The PDK used here is IHP SG13G2 with a modified .lib file: the timing, capacitance and power values were changed, while the .lef, .gds and wire RC files are unchanged. All results below are for the modified .lib, and differ from what the original PDK gives.

[config.mk]
export PLATFORM = ihp-sg13g2
export DESIGN_NAME = aes_lite_key_sched
export DESIGN_NICKNAME = d
export VERILOG_FILES = /design/src/rtl/aes_lite_pkg.sv /design/src/rtl/aes_lite_key_round.sv /design/src/rtl/aes_lite_key_sched.sv
export SDC_FILE = /design/constraint.sdc
export NUM_CORES = 1
export LEC_CHECK = 0
export CORE_MARGIN = 20
export CORE_UTILIZATION = 36
export CTS_CLUSTER_SIZE = 8
export DETAILED_ROUTE_END_ITERATION = 10
export DONT_BUFFER_PORTS = 1
export LIB_FILES = /design/modified/sg13g2_stdcell_typ_1p20V_25C.lib
export PLACE_DENSITY = 0.53
export SYNTH_ARGS = -nofsm -noshare
export SYNTH_HDL_FRONTEND = slang
export SYNTH_SLANG_ARGS = --single-unit
[constraint.sdc]
create_clock -name clk -period 4.9 [get_ports clk]
set_clock_uncertainty 0.15 [all_clocks]
set_input_delay 0.49 -clock clk [delete_from_list [all_inputs] [get_ports clk]]
set_output_delay 0.49 -clock clk [all_outputs]
set_load 0.05 [all_outputs]
[src/rtl/aes_lite_pkg.sv]
// rtl/aes_lite_pkg.sv - shared types, S-box and round constants for the AES-lite datapath
package aes_lite_pkg;

    // Width of round indices; covers up to 15 rounds, which is enough for the 10-round maximum.
    localparam int IDX_W      = 4;
    localparam int MAX_ROUNDS = 10;

    typedef enum logic [1:0] {
        IDLE,
        EXPAND,
        STREAM
    } state_t;

    // 4-bit S-box, entry 0 in the lowest nibble: 0..F -> C,5,6,B,9,0,A,D,3,E,F,8,4,7,1,2.
    localparam logic [63:0] SBOX_TABLE = 64'h2174_8FE3_DA09_B65C;

    function automatic logic [3:0] sbox4(input logic [3:0] x);
        return SBOX_TABLE[{x, 2'b00} +: 4];
    endfunction

    // Round constants are successive xtime steps over 0x11B; round 0 and out-of-range rounds add nothing.
    function automatic logic [7:0] rcon(input logic [IDX_W-1:0] round);
        logic [7:0] rc;
        case (round)
            4'd1:    rc = 8'h01;
            4'd2:    rc = 8'h02;
            4'd3:    rc = 8'h04;
            4'd4:    rc = 8'h08;
            4'd5:    rc = 8'h10;
            4'd6:    rc = 8'h20;
            4'd7:    rc = 8'h40;
            4'd8:    rc = 8'h80;
            4'd9:    rc = 8'h1B;
            4'd10:   rc = 8'h36;
            default: rc = 8'h00;
        endcase
        return rc;
    endfunction

endpackage

[src/rtl/aes_lite_key_round.sv]
// rtl/aes_lite_key_round.sv - one key-expansion step, previous round key to next round key
module aes_lite_key_round
    import aes_lite_pkg::*;
(
    input  logic [7:0]       prev_key,
    input  logic [IDX_W-1:0] round,
    output logic [7:0]       next_key
);

    // Nibbles are substituted and swapped, then the round constant is folded in.
    assign next_key = {sbox4(prev_key[3:0]), sbox4(prev_key[7:4])} ^ rcon(round);

endmodule

[src/rtl/aes_lite_key_sched.sv]
// rtl/aes_lite_key_sched.sv - expands an 8-bit key into a buffered schedule and streams it to the core
module aes_lite_key_sched
    import aes_lite_pkg::*;
#(
    parameter int NUM_ROUNDS = 4
) (
    input  logic             clk,
    input  logic             rst,
    input  logic [7:0]       key_in,
    input  logic             dir_in,
    input  logic             load_valid,
    output logic             load_ready,
    input  logic             replay,
    output logic [7:0]       rk_data,
    output logic [IDX_W-1:0] rk_index,
    output logic             rk_last,
    output logic             rk_valid,
    input  logic             rk_ready,
    output logic             key_loaded,
    output logic             busy
);

    localparam logic [IDX_W-1:0] LAST_IDX = IDX_W'(NUM_ROUNDS);
    localparam logic [IDX_W-1:0] ONE      = IDX_W'(1);

    state_t           state;
    logic             dir;
    logic [IDX_W-1:0] exp_idx;
    logic [IDX_W-1:0] str_idx;
    logic [IDX_W-1:0] nxt_idx;
    logic [IDX_W-1:0] end_idx;
    logic [7:0]       next_key;

    // Sized to the full index space so any 4-bit index is a legal address; only 0..NUM_ROUNDS are used.
    logic [7:0] key_buf [2**IDX_W];

    aes_lite_key_round u_round (
        .prev_key (key_buf[exp_idx - ONE]),
        .round    (exp_idx),
        .next_key (next_key)
    );

    // Stream walks up for encryption and down for decryption; the end index stops it, so no wrap occurs.
    always_comb begin
        nxt_idx = dir ? (str_idx - ONE) : (str_idx + ONE);
        end_idx = dir ? '0 : LAST_IDX;
    end

    // Schedule buffer: key written on load, one expanded key per EXPAND cycle; contents need no reset.
    always_ff @(posedge clk) begin
        if (state == IDLE && load_valid) begin
            key_buf[0] <= key_in;
        end else if (state == EXPAND) begin
            key_buf[exp_idx] <= next_key;
        end
    end

    // Control FSM with registered stream outputs; STREAM spends its first cycle priming rk_data.
    always_ff @(posedge clk or posedge rst) begin
        if (rst) begin
            state      <= IDLE;
            dir        <= 1'b0;
            exp_idx    <= '0;
            str_idx    <= '0;
            rk_data    <= 8'h00;
            rk_index   <= '0;
            rk_last    <= 1'b0;
            rk_valid   <= 1'b0;
            key_loaded <= 1'b0;
            busy       <= 1'b0;
            load_ready <= 1'b1;
        end else begin
            case (state)
                IDLE: begin
                    if (load_valid) begin
                        // A load outranks a simultaneous replay: the old schedule is discarded.
                        dir        <= dir_in;
                        key_loaded <= 1'b0;
                        exp_idx    <= ONE;
                        state      <= EXPAND;
                        load_ready <= 1'b0;
                        busy       <= 1'b1;
                    end else if (replay && key_loaded) begin
                        dir        <= dir_in;
                        str_idx    <= dir_in ? LAST_IDX : '0;
                        state      <= STREAM;
                        load_ready <= 1'b0;
                        busy       <= 1'b1;
                    end
                end
                EXPAND: begin
                    if (exp_idx == LAST_IDX) begin
                        key_loaded <= 1'b1;
                        str_idx    <= dir ? LAST_IDX : '0;
                        state      <= STREAM;
                    end else begin
                        exp_idx <= exp_idx + ONE;
                    end
                end
                STREAM: begin
                    if (!rk_valid) begin
                        rk_data  <= key_buf[str_idx];
                        rk_index <= str_idx;
                        rk_last  <= (str_idx == end_idx);
                        rk_valid <= 1'b1;
                    end else if (rk_ready) begin
                        if (rk_last) begin
                            rk_valid   <= 1'b0;
                            rk_last    <= 1'b0;
                            state      <= IDLE;
                            busy       <= 1'b0;
                            load_ready <= 1'b1;
                        end else begin
                            str_idx  <= nxt_idx;
                            rk_data  <= key_buf[nxt_idx];
                            rk_index <= nxt_idx;
                            rk_last  <= (nxt_idx == end_idx);
                        end
                    end
                end
                default: begin
                    state      <= IDLE;
                    rk_valid   <= 1'b0;
                    busy       <= 1'b0;
                    load_ready <= 1'b1;
                end
            endcase
        end
    end

endmodule

[ihp-sg13g2_excerpts/config.mk]
# From ihp-sg13g2/config.mk (excerpt)
# The design's config.mk overrides what is set with ?=.
export DONT_USE_CELLS += \
sg13g2_lgcp_1 \
sg13g2_sighold \
sg13g2_slgcp_1 \
sg13g2_dfrbp_2
export IO_PLACER_V ?= Metal2
export IO_PLACER_H ?= Metal3
export CORE_MARGIN ?= 17.5
export PLACE_DENSITY ?= 0.65
export MIN_ROUTING_LAYER    ?= Metal2
export MAX_ROUTING_LAYER    ?= Metal5
[ihp-sg13g2_excerpts/tech.lef]
# From ihp-sg13g2/lef/sg13g2_tech.lef (excerpt)
LAYER Metal1
  TYPE ROUTING ;
  DIRECTION HORIZONTAL ;
  PITCH 0.42 ;
  WIDTH 0.16 ;
END Metal1
LAYER Metal2
  TYPE ROUTING ;
  DIRECTION VERTICAL ;
  PITCH 0.48 ;
  WIDTH 0.20 ;
END Metal2
LAYER Metal3
  TYPE ROUTING ;
  DIRECTION HORIZONTAL ;
  PITCH 0.42 ;
  WIDTH 0.20 ;
END Metal3
LAYER Metal4
  TYPE ROUTING ;
  DIRECTION VERTICAL ;
  PITCH 0.48 ;
  WIDTH 0.20 ;
END Metal4
LAYER Metal5
  TYPE ROUTING ;
  DIRECTION HORIZONTAL ;
  PITCH 0.42 ;
  WIDTH 0.20 ;
END Metal5
# From ihp-sg13g2/lef/sg13g2_stdcell.lef (excerpt)
SITE CoreSite
  CLASS CORE ;
  SIZE 0.48 BY 3.78 ;
END CoreSite
[ihp-sg13g2_excerpts/setRC.tcl]
# From ihp-sg13g2/setRC.tcl (excerpt)
# Resistance in kohm and capacitance in pF, per um of wire. Final timing uses extracted values instead.
set_layer_rc -layer Metal2 -resistance 2.53519E-03 -capacitance 1.69121E-04
set_layer_rc -layer Metal3 -resistance 1.54329E-03 -capacitance 1.82832E-04
set_layer_rc -layer Metal4 -resistance 6.31424E-04 -capacitance 1.66454E-04
set_layer_rc -layer Metal5 -resistance 6.84051E-04 -capacitance 8.57431E-05
set_wire_rc -signal -resistance 2.07259E-03 -capacitance 1.73072E-04
set_wire_rc -clock -resistance 2.48603E-03 -capacitance 1.44812E-04
[ihp-sg13g2_excerpts/modified/cells.lib]
/* modified .lib: these are not the original PDK's values */
/* An excerpt, not the whole library; the values are the modified ones that the flow read. It holds,
   for a selection of cell families, the type with the most total area after synthesis. Some cells
   of the worst setup path after layout are included. Delay tables are given for some arcs of that
   path, cut to the rows and columns near its slews and loads. Of an arc's conditions, only those
   that set its delay on the path are kept. The other tables are samples, cut to their first index
   points. Everything else is left out. */
/* /design/modified/sg13g2_stdcell_typ_1p20V_25C.lib (modified) */
library (sg13g2_stdcell_typ_1p20V_25C) {
  delay_model : table_lookup;
  capacitive_load_unit (1,pf);
  leakage_power_unit : "1pW";
  time_unit : "1ns";
  voltage_unit : "1V";
  nom_voltage : 1.2;
  power_lut_template (POWER_7x7ds1) {
    variable_1 : input_transition_time;
    variable_2 : total_output_net_capacitance;
  }
  lu_table_template (TIMING_DELAY_7x7ds1) {
    variable_1 : input_net_transition;
    variable_2 : total_output_net_capacitance;
  }
  power_lut_template (passive_POWER_7x1ds1) {
    variable_1 : input_transition_time;
  }
  cell (sg13g2_a21oi_1) {
    area : 9.072;
    cell_leakage_power : 82.4234;
    pin (Y) {
      direction : "output";
      function : "!((A1*A2)+B1)";
      max_capacitance : 0.3;
    }
    pin (A1) {
      direction : "input";
      capacitance : 0.0039181;
      rise_capacitance : 0.0038817;
      fall_capacitance : 0.0039545;
    }
    pin (A2) {
      direction : "input";
      capacitance : 0.00396434;
      rise_capacitance : 0.00402457;
      fall_capacitance : 0.00390411;
    }
    pin (B1) {
      direction : "input";
      capacitance : 0.00374178;
      rise_capacitance : 0.00383344;
      fall_capacitance : 0.00365013;
    }
  }
  cell (sg13g2_a22oi_1) {
    area : 10.8486;
    pin (Y) {
      direction : "output";
      function : "!((A1*A2)+(B1*B2))";
      max_capacitance : 0.3;
      timing () {
        related_pin : "A2";
        timing_sense : negative_unate;
        timing_type : combinational;
        when : "(A1 * B1)";
        cell_rise (TIMING_DELAY_7x7ds1) {
          index_1 ("0.0186, 0.0966, 0.174");
          index_2 ("0.0234, 0.039");
          values ( \
            "0.178718, 0.261927", \
            "0.210134, 0.293858", \
            "0.236506, 0.320851" \
          );
        }
      }
    }
    pin (A1) {
      direction : "input";
      capacitance : 0.00403469;
      rise_capacitance : 0.00400474;
      fall_capacitance : 0.00406465;
    }
    pin (A2) {
      direction : "input";
      capacitance : 0.0040244;
      rise_capacitance : 0.00409118;
      fall_capacitance : 0.00395763;
    }
    pin (B1) {
      direction : "input";
      capacitance : 0.00394923;
      rise_capacitance : 0.00412757;
      fall_capacitance : 0.00377091;
    }
    pin (B2) {
      direction : "input";
      capacitance : 0.00392001;
      rise_capacitance : 0.00400243;
      fall_capacitance : 0.0038376;
    }
  }
  cell (sg13g2_and2_1) {
    area : 9.072;
    cell_leakage_power : 88.0704;
    pin (X) {
      direction : "output";
      function : "(A*B)";
      max_capacitance : 0.3;
      timing () {
        related_pin : "A";
        timing_sense : positive_unate;
        timing_type : combinational;
        cell_rise (TIMING_DELAY_7x7ds1) {
          index_1 ("0.0186, 0.0966, 0.174");
          index_2 ("0.001, 0.0234");
          values ( \
            "0.0649715, 0.13238", \
            "0.0965175, 0.16488", \
            "0.117219, 0.186391" \
          );
        }
      }
    }
    pin (A) {
      direction : "input";
      capacitance : 0.00330533;
      rise_capacitance : 0.00330768;
      fall_capacitance : 0.00330296;
    }
    pin (B) {
      direction : "input";
      capacitance : 0.00329696;
      rise_capacitance : 0.00336635;
      fall_capacitance : 0.00322756;
    }
  }
  cell (sg13g2_buf_1) {
    area : 7.2576;
    cell_leakage_power : 82.7377;
    pin (X) {
      direction : "output";
      function : "A";
      max_capacitance : 0.3;
      timing () {
        related_pin : "A";
        timing_sense : positive_unate;
        timing_type : combinational;
        cell_rise (TIMING_DELAY_7x7ds1) {
          index_1 ("0.0186, 0.0966, 0.174, 0.3294, 0.6408");
          index_2 ("0.0234, 0.039, 0.0648, 0.108, 0.18");
          values ( \
            "0.0680358, 0.0937457, 0.136183, 0.207072, 0.325219", \
            "0.0880445, 0.113796, 0.156167, 0.227164, 0.345254", \
            "0.10076, 0.126462, 0.168905, 0.239807, 0.358075", \
            "0.119595, 0.14525, 0.1875, 0.258319, 0.376473", \
            "0.146915, 0.172349, 0.214546, 0.285102, 0.40318" \
          );
        }
      }
    }
    pin (A) {
      direction : "input";
      capacitance : 0.00248973;
      rise_capacitance : 0.002522;
      fall_capacitance : 0.00245746;
    }
  }
  cell (sg13g2_dfrbpq_1) {
    area : 48.9888;
    cell_leakage_power : 367.572;
    pin (Q) {
      direction : "output";
      function : "IQ";
      max_capacitance : 0.3;
      timing () {
        related_pin : "CLK";
        timing_sense : non_unate;
        timing_type : rising_edge;
        cell_rise (TIMING_DELAY_7x7ds1) {
          index_1 ("0.0186, 0.0966");
          index_2 ("0.039, 0.0648, 0.108");
          values ( \
            "0.161572, 0.205413, 0.278333", \
            "0.184912, 0.228534, 0.301503" \
          );
        }
      }
    }
    pin (CLK) {
      direction : "input";
      capacitance : 0.00324053;
      rise_capacitance : 0.00347414;
      fall_capacitance : 0.00296797;
      internal_power () {
        rise_power (passive_POWER_7x1ds1) {
          index_1 ("0.0186, 0.0966");
          values ( \
            "0.010384, 0.0100209" \
          );
        }
      }
    }
    pin (D) {
      direction : "input";
      capacitance : 0.00166096;
      rise_capacitance : 0.00164915;
      fall_capacitance : 0.00167277;
    }
    pin (RESET_B) {
      direction : "input";
      capacitance : 0.00595139;
      rise_capacitance : 0.00596301;
      fall_capacitance : 0.0059417;
    }
    ff (IQ,IQN) {
      clear : "RESET_B'";
      clocked_on : "CLK";
      next_state : "D";
    }
  }
  cell (sg13g2_inv_1) {
    area : 5.4432;
    cell_leakage_power : 25.8313;
    pin (Y) {
      direction : "output";
      function : "!(A)";
      max_capacitance : 0.3;
      timing () {
        related_pin : "A";
        timing_sense : negative_unate;
        timing_type : combinational;
        cell_rise (TIMING_DELAY_7x7ds1) {
          index_1 ("0.0186, 0.0966");
          index_2 ("0.001, 0.0234");
          values ( \
            "0.0185082, 0.0764072", \
            "0.0358501, 0.114641" \
          );
        }
      }
    }
    pin (A) {
      direction : "input";
      capacitance : 0.00375636;
      rise_capacitance : 0.00382415;
      fall_capacitance : 0.00368858;
    }
  }
  cell (sg13g2_mux4_1) {
    area : 38.1024;
    cell_leakage_power : 353.381;
    pin (X) {
      direction : "output";
      function : "(A0*(!S0*!S1))+(A1*(S0*!S1))+(A2*(!S0*S1))+(A3*(S0*S1))";
      max_capacitance : 0.3;
      timing () {
        related_pin : "A0";
        timing_sense : positive_unate;
        timing_type : combinational;
        cell_rise (TIMING_DELAY_7x7ds1) {
          index_1 ("0.0186, 0.0966, 0.174");
          index_2 ("0.001, 0.0234, 0.039");
          values ( \
            "0.134743, 0.212832, 0.256899", \
            "0.167037, 0.245258, 0.289342", \
            "0.194043, 0.273193, 0.317298" \
          );
        }
      }
      internal_power () {
        related_pin : "S1";
        rise_power (POWER_7x7ds1) {
          index_1 ("0.0186, 0.0966, 0.174");
          index_2 ("0.001, 0.0234");
          values ( \
            "0.00602354, 0.00626589", \
            "0.00626119, 0.00655474", \
            "0.00648147, 0.0067035" \
          );
        }
      }
    }
    pin (A0) {
      direction : "input";
      capacitance : 0.00367277;
      rise_capacitance : 0.00373016;
      fall_capacitance : 0.00361537;
    }
    pin (A1) {
      direction : "input";
      capacitance : 0.00364286;
      rise_capacitance : 0.00369673;
      fall_capacitance : 0.003589;
    }
    pin (A2) {
      direction : "input";
      capacitance : 0.00367099;
      rise_capacitance : 0.0037261;
      fall_capacitance : 0.00361588;
    }
    pin (A3) {
      direction : "input";
      capacitance : 0.00375251;
      rise_capacitance : 0.00380607;
      fall_capacitance : 0.00369893;
    }
    pin (S0) {
      direction : "input";
      capacitance : 0.0108884;
      rise_capacitance : 0.0129765;
      fall_capacitance : 0.00880031;
    }
    pin (S1) {
      direction : "input";
      capacitance : 0.00662383;
      rise_capacitance : 0.00669676;
      fall_capacitance : 0.0065509;
    }
  }
  cell (sg13g2_nand2_1) {
    area : 7.2576;
    cell_leakage_power : 54.4346;
    pin (Y) {
      direction : "output";
      function : "!(A*B)";
      max_capacitance : 0.3;
    }
    pin (A) {
      direction : "input";
      capacitance : 0.00314566;
      rise_capacitance : 0.00319113;
      fall_capacitance : 0.0031002;
    }
    pin (B) {
      direction : "input";
      capacitance : 0.00324615;
      rise_capacitance : 0.00337467;
      fall_capacitance : 0.00311762;
    }
  }
  cell (sg13g2_nand2b_1) {
    area : 9.072;
    pin (Y) {
      direction : "output";
      function : "!(!A_N*B)";
      max_capacitance : 0.3;
      timing () {
        related_pin : "B";
        timing_sense : negative_unate;
        timing_type : combinational;
        cell_fall (TIMING_DELAY_7x7ds1) {
          index_1 ("0.0186, 0.0966, 0.174, 0.3294");
          index_2 ("0.001, 0.0234, 0.039");
          values ( \
            "0.0352055, 0.123231, 0.18271", \
            "0.0568873, 0.156208, 0.216548", \
            "0.0701461, 0.184913, 0.248259", \
            "0.087427, 0.232286, 0.303395" \
          );
        }
      }
    }
    pin (A_N) {
      direction : "input";
      capacitance : 0.00244398;
      rise_capacitance : 0.00247659;
      fall_capacitance : 0.00241136;
    }
    pin (B) {
      direction : "input";
      capacitance : 0.00329765;
      rise_capacitance : 0.00342664;
      fall_capacitance : 0.00316867;
    }
  }
  cell (sg13g2_nor2_1) {
    area : 7.2576;
    cell_leakage_power : 67.168;
    pin (Y) {
      direction : "output";
      function : "!(A+B)";
      max_capacitance : 0.3;
      timing () {
        related_pin : "B";
        timing_sense : negative_unate;
        timing_type : combinational;
        cell_rise (TIMING_DELAY_7x7ds1) {
          index_1 ("0.174, 0.3294");
          index_2 ("0.001, 0.0234, 0.039");
          values ( \
            "0.0713809, 0.238813, 0.331208", \
            "0.088412, 0.297815, 0.399762" \
          );
        }
      }
    }
    pin (A) {
      direction : "input";
      capacitance : 0.00389207;
      rise_capacitance : 0.00385559;
      fall_capacitance : 0.00392855;
    }
    pin (B) {
      direction : "input";
      capacitance : 0.0037364;
      rise_capacitance : 0.00383075;
      fall_capacitance : 0.00364204;
    }
  }
  cell (sg13g2_o21ai_1) {
    area : 9.072;
    cell_leakage_power : 67.1192;
    pin (Y) {
      direction : "output";
      function : "!((A1+A2)*B1)";
      max_capacitance : 0.3;
      timing () {
        related_pin : "A1";
        timing_sense : negative_unate;
        timing_type : combinational;
        cell_rise (TIMING_DELAY_7x7ds1) {
          index_1 ("0.0186, 0.0966");
          index_2 ("0.001, 0.0234, 0.039");
          values ( \
            "0.0447838, 0.14983, 0.221759", \
            "0.0638834, 0.171541, 0.24366" \
          );
        }
      }
      internal_power () {
        related_pin : "B1";
        rise_power (POWER_7x7ds1) {
          index_1 ("0.0186, 0.0966");
          index_2 ("0.001, 0.0234, 0.039");
          values ( \
            "0.00136365, 0.00177718, 0.00177104", \
            "0.00124016, 0.00158713, 0.0016185" \
          );
        }
      }
    }
    pin (A1) {
      direction : "input";
      capacitance : 0.0043493;
      rise_capacitance : 0.00446879;
      fall_capacitance : 0.00422981;
    }
    pin (A2) {
      direction : "input";
      capacitance : 0.00430937;
      rise_capacitance : 0.00455053;
      fall_capacitance : 0.00406822;
    }
    pin (B1) {
      direction : "input";
      capacitance : 0.00414042;
      rise_capacitance : 0.00425651;
      fall_capacitance : 0.00402434;
    }
  }
  cell (sg13g2_or2_1) {
    area : 9.072;
    cell_leakage_power : 71.2349;
    pin (X) {
      direction : "output";
      function : "(A+B)";
      max_capacitance : 0.3;
      timing () {
        related_pin : "A";
        timing_sense : positive_unate;
        timing_type : combinational;
        cell_rise (TIMING_DELAY_7x7ds1) {
          index_1 ("0.0186, 0.0966, 0.174");
          index_2 ("0.001, 0.0234, 0.039");
          values ( \
            "0.0552394, 0.119894, 0.162459", \
            "0.0916598, 0.156827, 0.199444", \
            "0.115147, 0.181167, 0.223743" \
          );
        }
      }
    }
    pin (A) {
      direction : "input";
      capacitance : 0.00261688;
      rise_capacitance : 0.00260686;
      fall_capacitance : 0.00262688;
    }
    pin (B) {
      direction : "input";
      capacitance : 0.00243495;
      rise_capacitance : 0.0024899;
      fall_capacitance : 0.00237999;
    }
  }
  cell (sg13g2_tiehi) {
    area : 7.2576;
    cell_leakage_power : 31.9364;
    pin (L_HI) {
      direction : "output";
      function : "1";
    }
  }
  cell (sg13g2_xnor2_1) {
    area : 14.5152;
    cell_leakage_power : 81.8021;
    pin (Y) {
      direction : "output";
      function : "!(A^B)";
      max_capacitance : 0.3;
    }
    pin (A) {
      direction : "input";
      capacitance : 0.00657749;
      rise_capacitance : 0.00661633;
      fall_capacitance : 0.00653866;
    }
    pin (B) {
      direction : "input";
      capacitance : 0.00595332;
      rise_capacitance : 0.00597824;
      fall_capacitance : 0.0059284;
    }
  }
  cell (sg13g2_xor2_1) {
    area : 14.5152;
    pin (X) {
      direction : "output";
      function : "(A^B)";
      max_capacitance : 0.3;
      timing () {
        related_pin : "B";
        timing_sense : non_unate;
        timing_type : combinational;
        cell_fall (TIMING_DELAY_7x7ds1) {
          index_1 ("0.0966, 0.174, 0.3294");
          index_2 ("0.001, 0.0234");
          values ( \
            "0.0690967, 0.177891", \
            "0.0876105, 0.215346", \
            "0.113183, 0.27444" \
          );
        }
      }
    }
    pin (A) {
      direction : "input";
      capacitance : 0.00672197;
      rise_capacitance : 0.00680197;
      fall_capacitance : 0.00664195;
    }
    pin (B) {
      direction : "input";
      capacitance : 0.00600866;
      rise_capacitance : 0.00610362;
      fall_capacitance : 0.00591371;
    }
  }
}
Results with the modified .lib:
# Word level (Yosys, flattened, before mapping)
# Memories as Yosys holds them, arrays and structs flattened.
# Index checks and enable logic that the tools add are counted.
# word_totals
register_bits	28
ramBits	128
romBits	128
inputBits	14
out_inout_bits	17
wordCells	111
memories	2
# mem_list
name	depth	word_bits	rd	rd_clocked_by_memory_dff	wr	line_no	text
(no name shown)	16	8	1	0	0	aes_lite_pkg.sv:24	case (round)
key_buf	16	8	3	0	1	aes_lite_key_sched.sv:35	logic [7:0] key_buf [2**IDX_W];
# classes
addsub	4
n_eq_ne	17
shift	2
muxes	57
n_bitwise	2
n_reduce_logical	16
# ops
cell	n
indexed part select 64 x 7 -> 4 bit (first input constant)	2
2-to-1 mux 4 bit	11
2-to-1 mux 8 bit	4
2-to-1 mux 1 bit	26
!= test 2 bit (second input constant)	8
2-to-1 mux 2 bit	6
case mux 4 bit (3 select lines)	1
AND reduction 5 bit	2
2-to-1 mux 3 bit	3
AND reduction 3 bit	3
adder 4 x 1 -> 4 bit (second input constant)	2
== test 4 x 3 -> 1 bit	2
case mux 4 bit (2 select lines)	1
OR reduction 8 bit	1
subtractor 4 x 1 -> 4 bit (second input constant)	2
bitwise XOR 8 bit	1
AND reduction 7 bit	1
!= test 2 x 1 -> 1 bit (second input constant)	3
case mux 1 bit (3 select lines)	2
case mux 2 bit (3 select lines)	1
== test 4 x 3 -> 1 bit (second input constant)	1
case mux 1 bit (2 select lines)	2
AND reduction 2 bit	2
nonzero test 2 bit	2
8 further kinds	9

# Depth between registers and ports, before layout
# logic_depth
ltp_word	6
depth_mapped	15
depth_no_buf	8

# Cells and area by module
# From an unflattened synthesis, not the netlist that was laid out.
# unflattened
cells_unflattened	1014
hier_area_um2	17998.0
# by_module_without_submodules
mod	n_inst	cells_per_inst	area_per_inst_um2	seq_area_each_um2
aes_lite_key_sched	1	944	17185.3	7642.3
aes_lite_key_round	1	70	812.7	0.0

# Worst setup path before layout
# No wires, ideal clock.
# synth_path
kind	register to register
from	register exp_idx[0]
to	memory key_buf[7][3]
setup_time_ps	76
t_arrival_ps	1467
t_required_ps	4674
path_slack_ps	3207
stages_incl_launch_ff	12
path_buffers	3
period_less_slack_ps	1693
cell_sequence	dfrbpq_1 > buf_16 > nor3_2 > a21o_1 > a221oi_1 > a22oi_1 > buf_4 > xor2_1 > a221oi_1 > xnor2_1 > buf_2 > a21oi_1
# synth_via
elab_chain_len	5
elab_cells_between_ends	7
cone_classes	add/sub: 1; shift: 1; mux: 2; bitwise: 1; memory: 2
# synth_lines
element	line_no	text
from (decl)	aes_lite_key_sched.sv:28	logic [IDX_W-1:0] exp_idx;
from (signal assigned)	aes_lite_key_sched.sv:97	exp_idx <= exp_idx + ONE;
subtractor 4 x 1 -> 4 bit	aes_lite_key_sched.sv:38	.prev_key (key_buf[exp_idx - ONE]),
memory read (16 x 8 bit)	--	
indexed part select 64 x 7 -> 4 bit	aes_lite_pkg.sv:18	return SBOX_TABLE[{x, 2'b00} +: 4];
bitwise XOR 8 bit	aes_lite_key_round.sv:11	assign next_key = {sbox4(prev_key[3:0]), sbox4(prev_key[7:4])} ^ rcon(round);
2-to-1 mux 8 bit (no line)	--	
to (decl)	aes_lite_key_sched.sv:35	
# Several ways; a longest one is shown, not always the timed one.

# Worst setup path in the final report
# layout_path
from	register exp_idx[1]
to	memory key_buf[7][3]
# The elaborated chain is that of the path after synthesis.

# Use of the excerpt's cells after synthesis
# synth_cells_by_type
lib_cell	n	area_um2
dfrbpq_1	156	7642.3
mux4_1	84	3200.6
o21ai_1	114	1034.2
nand2_1	119	863.7
a21oi_1	73	662.3
nor2_1	77	558.8
buf_1	75	544.3
and2_1	21	190.5
a22oi_1	17	184.4
xnor2_1	11	159.7
nand2b_1	17	154.2
inv_1	24	130.6
or2_1	8	72.6
xor2_1	4	58.1
tiehi	1	7.3
other types (19)	202	2857.7
all cells	1003	18321.2

# Cell delays on the worst setup path of the routed design
# Extracted parasitics: loads include the wires, and delays are computed at the effective capacitance, not at the whole load.
# layout_path_start
kind	register to register
launch_clk_at_ns	0.2141
# layout_path_arcs
lib_cell	pins	edge_in_out	input_wire_delay_ns	input_slew_ns	fanout	load_pF	arc_delay_ns
dfrbpq_1	CLK -> Q	rise -> rise	0.0000	0.0170	8	0.0391	0.1611
buf_1	A -> X	rise -> rise	0.0005	0.0999	6	0.0299	0.0990
buf_1	A -> X	rise -> rise	0.0007	0.0755	8	0.0434	0.1152
buf_1	A -> X	rise -> rise	0.0006	0.1073	8	0.0648	0.1566
nand2b_1	B -> Y	rise -> fall	0.0016	0.1582	6	0.0311	0.2098
nor2_1	B -> Y	fall -> rise	0.0001	0.1806	1	0.0048	0.1006
a221oi_1	B1 -> Y	rise -> fall	0.0000	0.0835	1	0.0050	0.0840
a22oi_1	A2 -> Y	fall -> rise	0.0000	0.1086	6	0.0340	0.2706
xor2_1	B -> X	rise -> fall	0.0005	0.2880	3	0.0204	0.2385
a221oi_1	A1 -> Y	fall -> rise	0.0001	0.1860	3	0.0257	0.3568
xnor2_1	A -> Y	rise -> rise	0.0006	0.3539	8	0.0488	0.4619
buf_1	A -> X	rise -> rise	0.0016	0.4408	7	0.0414	0.1585
a21oi_1	A1 -> Y	rise -> fall	0.0005	0.1034	1	0.0028	0.0733
# layout_path_end
t_arrival_ns	2.7068
t_required_ns	4.8820
path_slack_ns	2.1752

Results with the modified .lib:
==> results.cfg <==
[detailed_routing]
drt-pass1-iter-count = 5
wl_um = 44300
drtAntennaViolNets = 0
route.detailed.drc = 0
vias = 8180
wl_metal2_um = 21600
wl_per_cell_um = 37.3
route.metal3.wl_um = 21500
via_per_inst = 6.89
first_iter_violations = 467
dr_wl_metal4_um = 1200

[worst_setup_path]
start_kind = register
ff2ff_path_depth = 12
crit_type = register to register
cp_max_fo = 8
reg2reg_to = key_buf[7][3]
crit_chain = buf_1, buf_1, buf_1, nand2b_1, nor2_1, a221oi_1, a22oi_1, xor2_1, a221oi_1, xnor2_1, buf_1, a21oi_1
critPathSlowestCell = xnor2_1
slowest_delay_ps = 460
r2r_slack_ps = 2180
arrival_ps = 2710
cpLargestDelayFamily = compound AO/OA/AOI/OAI gates
cp-end-kind = register
crit_required_ps = 4880
cp_common_cell = buf_1
critical_path_buf_inv_count = 4
r2r_start = exp_idx[1]

[synth]
synth_seq_cells = 156
ys_top_cells_by_area = dfrbpq_1 42%, mux4_1 17%, mux2_1 7.7%
synthCells = 1003
synth_area_um2 = 18300
synth_top_area_cell = dfrbpq_1
syn_area_per_cell_um2 = 18.3
ys_warn_count = 1
yosysSeqAreaShare = 0.417
yosysUniqueCellTypes = 34
synth_top_cell_area_share = 0.417

[layout]
register_area_um2 = 7640
final_common_cell = dfrbpq_1
multi_input_area_um2 = 9600
fin_area_um2 = 20600
n_fill_cell = 2995
num-nets-final = 1199
syn_to_final_growth_pct = 12.5
diodes = 0
final_cell_mix = 156 x dfrbpq_1, 128 x tiehi, 119 x nand2_1
layout-drive-gt1-share = 0.0447

[floorplan]
die_height_um = 266
start_util = 0.371
die_w_um = 266
dieArea_um2 = 70500
nWellTaps = 0
io_pins = 31
num_rows = 58
core_area_um2 = 49400

[sta]
drv_fanout = 1
hold_viol_final = 0
fmax_mhz = 367
setup_viol = 0
max_slew_margin = 0.624
timing.hold.ws_ps = 56.5
rsz0062_at_grt = no
worstMarginPinSlew_ps = 942
min_period_ps = 2720
fin_tns_setup_ps = 0
period_share = 0.556
slew_viol_final = 0

[clocking]
cts_resized = 0
cts_tree = done
ctsHoldBuffers = 0
cts_setup_buffers = 0
cts-htree-levels = 5
insertion_delay_ps = 220
cts-root-buf = buf_8
clk_pin_slew_ps = 20
cts-buffers-inserted = 49
clkSinkCount = 156
cts_buffer_depth = 3

[place]
dp_hpwl_um = 33700
postPlaceCellArea_um2 = 19100
gp_congestion = 0.476
io_buffers = 0

[min_path]
min_to = key_buf[10][4]
min_delay_path_depth = 2
min_from = key_buf[10][4]
hold_class = register to register

[global_routing]
grt_pass1_wl_um = 65400
overflow = 0
grt_max_degree = 17
antenna_found_initial = 0
grt_usage = 0.0834
grt_pass1_vias = 8389

[outcome]
status = finished, violations left
violations = max-fanout violations

[job]
cap_violations = 0
## worst reg2reg max path, stage delays in order, from the launching register on
cell and delay [ps]:
dfrbpq_1 160, buf_1 100, buf_1 120, buf_1 160, nand2b_1 210, nor2_1 100
a221oi_1 80, a22oi_1 270, xor2_1 240, a221oi_1 360, xnor2_1 460, buf_1 160
a21oi_1 70
## cells in the mapped netlist, drive strengths merged
cell type and number:
nand3 24, nor3 15, a221oi 14, o21ai 114
xnor2 11, a22oi 17, xor2 4, and2 21
nor2b 14, nor2 77, or4 1, dfrbpq 156
tiehi 1, buf 101, a21oi 73, nand2b 17
nand2 119, or3 5, mux4 84, a21o 7
mux2 78, and3 3, nand3b 4, nor4 7
nand4 2, or2 8, inv 26
## how the worst max path moves through the flow
stage	slack, ps	startpoint	cells after the start	end
final	2180	exp_idx[1]	12	key_buf[7][3]
after global routing	1950	exp_idx[1]	12	key_buf[7][3]
after CTS	2200	exp_idx[1]	12	key_buf[3][3]
after detailed placement	2220	exp_idx[1]	12	key_buf[3][3]
after global placement	2270	exp_idx[1]	13	key_buf[7][4]
after floorplan	3210	exp_idx[0]	11	key_buf[7][3]
## cell families after synthesis
logic type | after synthesis | share of synthesized area
simple gates | 317 | 0.142
compound gates | 225 | 0.119
mux | 162 | 0.252
flops | 156 | 0.417
buf+inv | 127 | 0.0583
xor+xnor | 15 | 0.0119
other cells | 1 | 0.000396
## layout make-up
type,instances,area share
clock buffer,49,0.0730
clock inverter,4,0.00106
inverter,26,0.00704
multi-input combinational,719,0.466
sequential,156,0.371
tie,128,0.0451
timing repair buffer,105,0.0370
## flip-flops by register name (all words and copies together), names as in the netlist, 2 cells and up
| name | count |
|---|---|
| rk_index | 4 |
| str_idx | 4 |
| state | 2 |
| rk_data | 8 |
| exp_idx | 4 |
| key_buf | 128 |
## stage by stage
stage	setup WS, ps	util	instances
finish	2180	0.418	1187
global route	1950	0.418	1187
CTS	2200	0.418	1187
detailed placement	2220	0.387	1134
global placement	2270	0.387	1134
floorplan	3210	-	1130
## layer usage
| layer | global-route usage | vias up | part of all wire |
|---|---|---|---|
| Metal3 | 0.146 | 184 | 0.49 |
| Metal2 | 0.192 | 3925 | 0.49 |
| Metal4 | 0 | 4 | 0.027 |
| Metal5 | 0 | - | 0.00047 |
| Metal1 | - | 4067 | - |
Power is left out: the tool's default activity adds up to more than one toggle a clock period on the data nets, which glitch-free logic cannot reach.
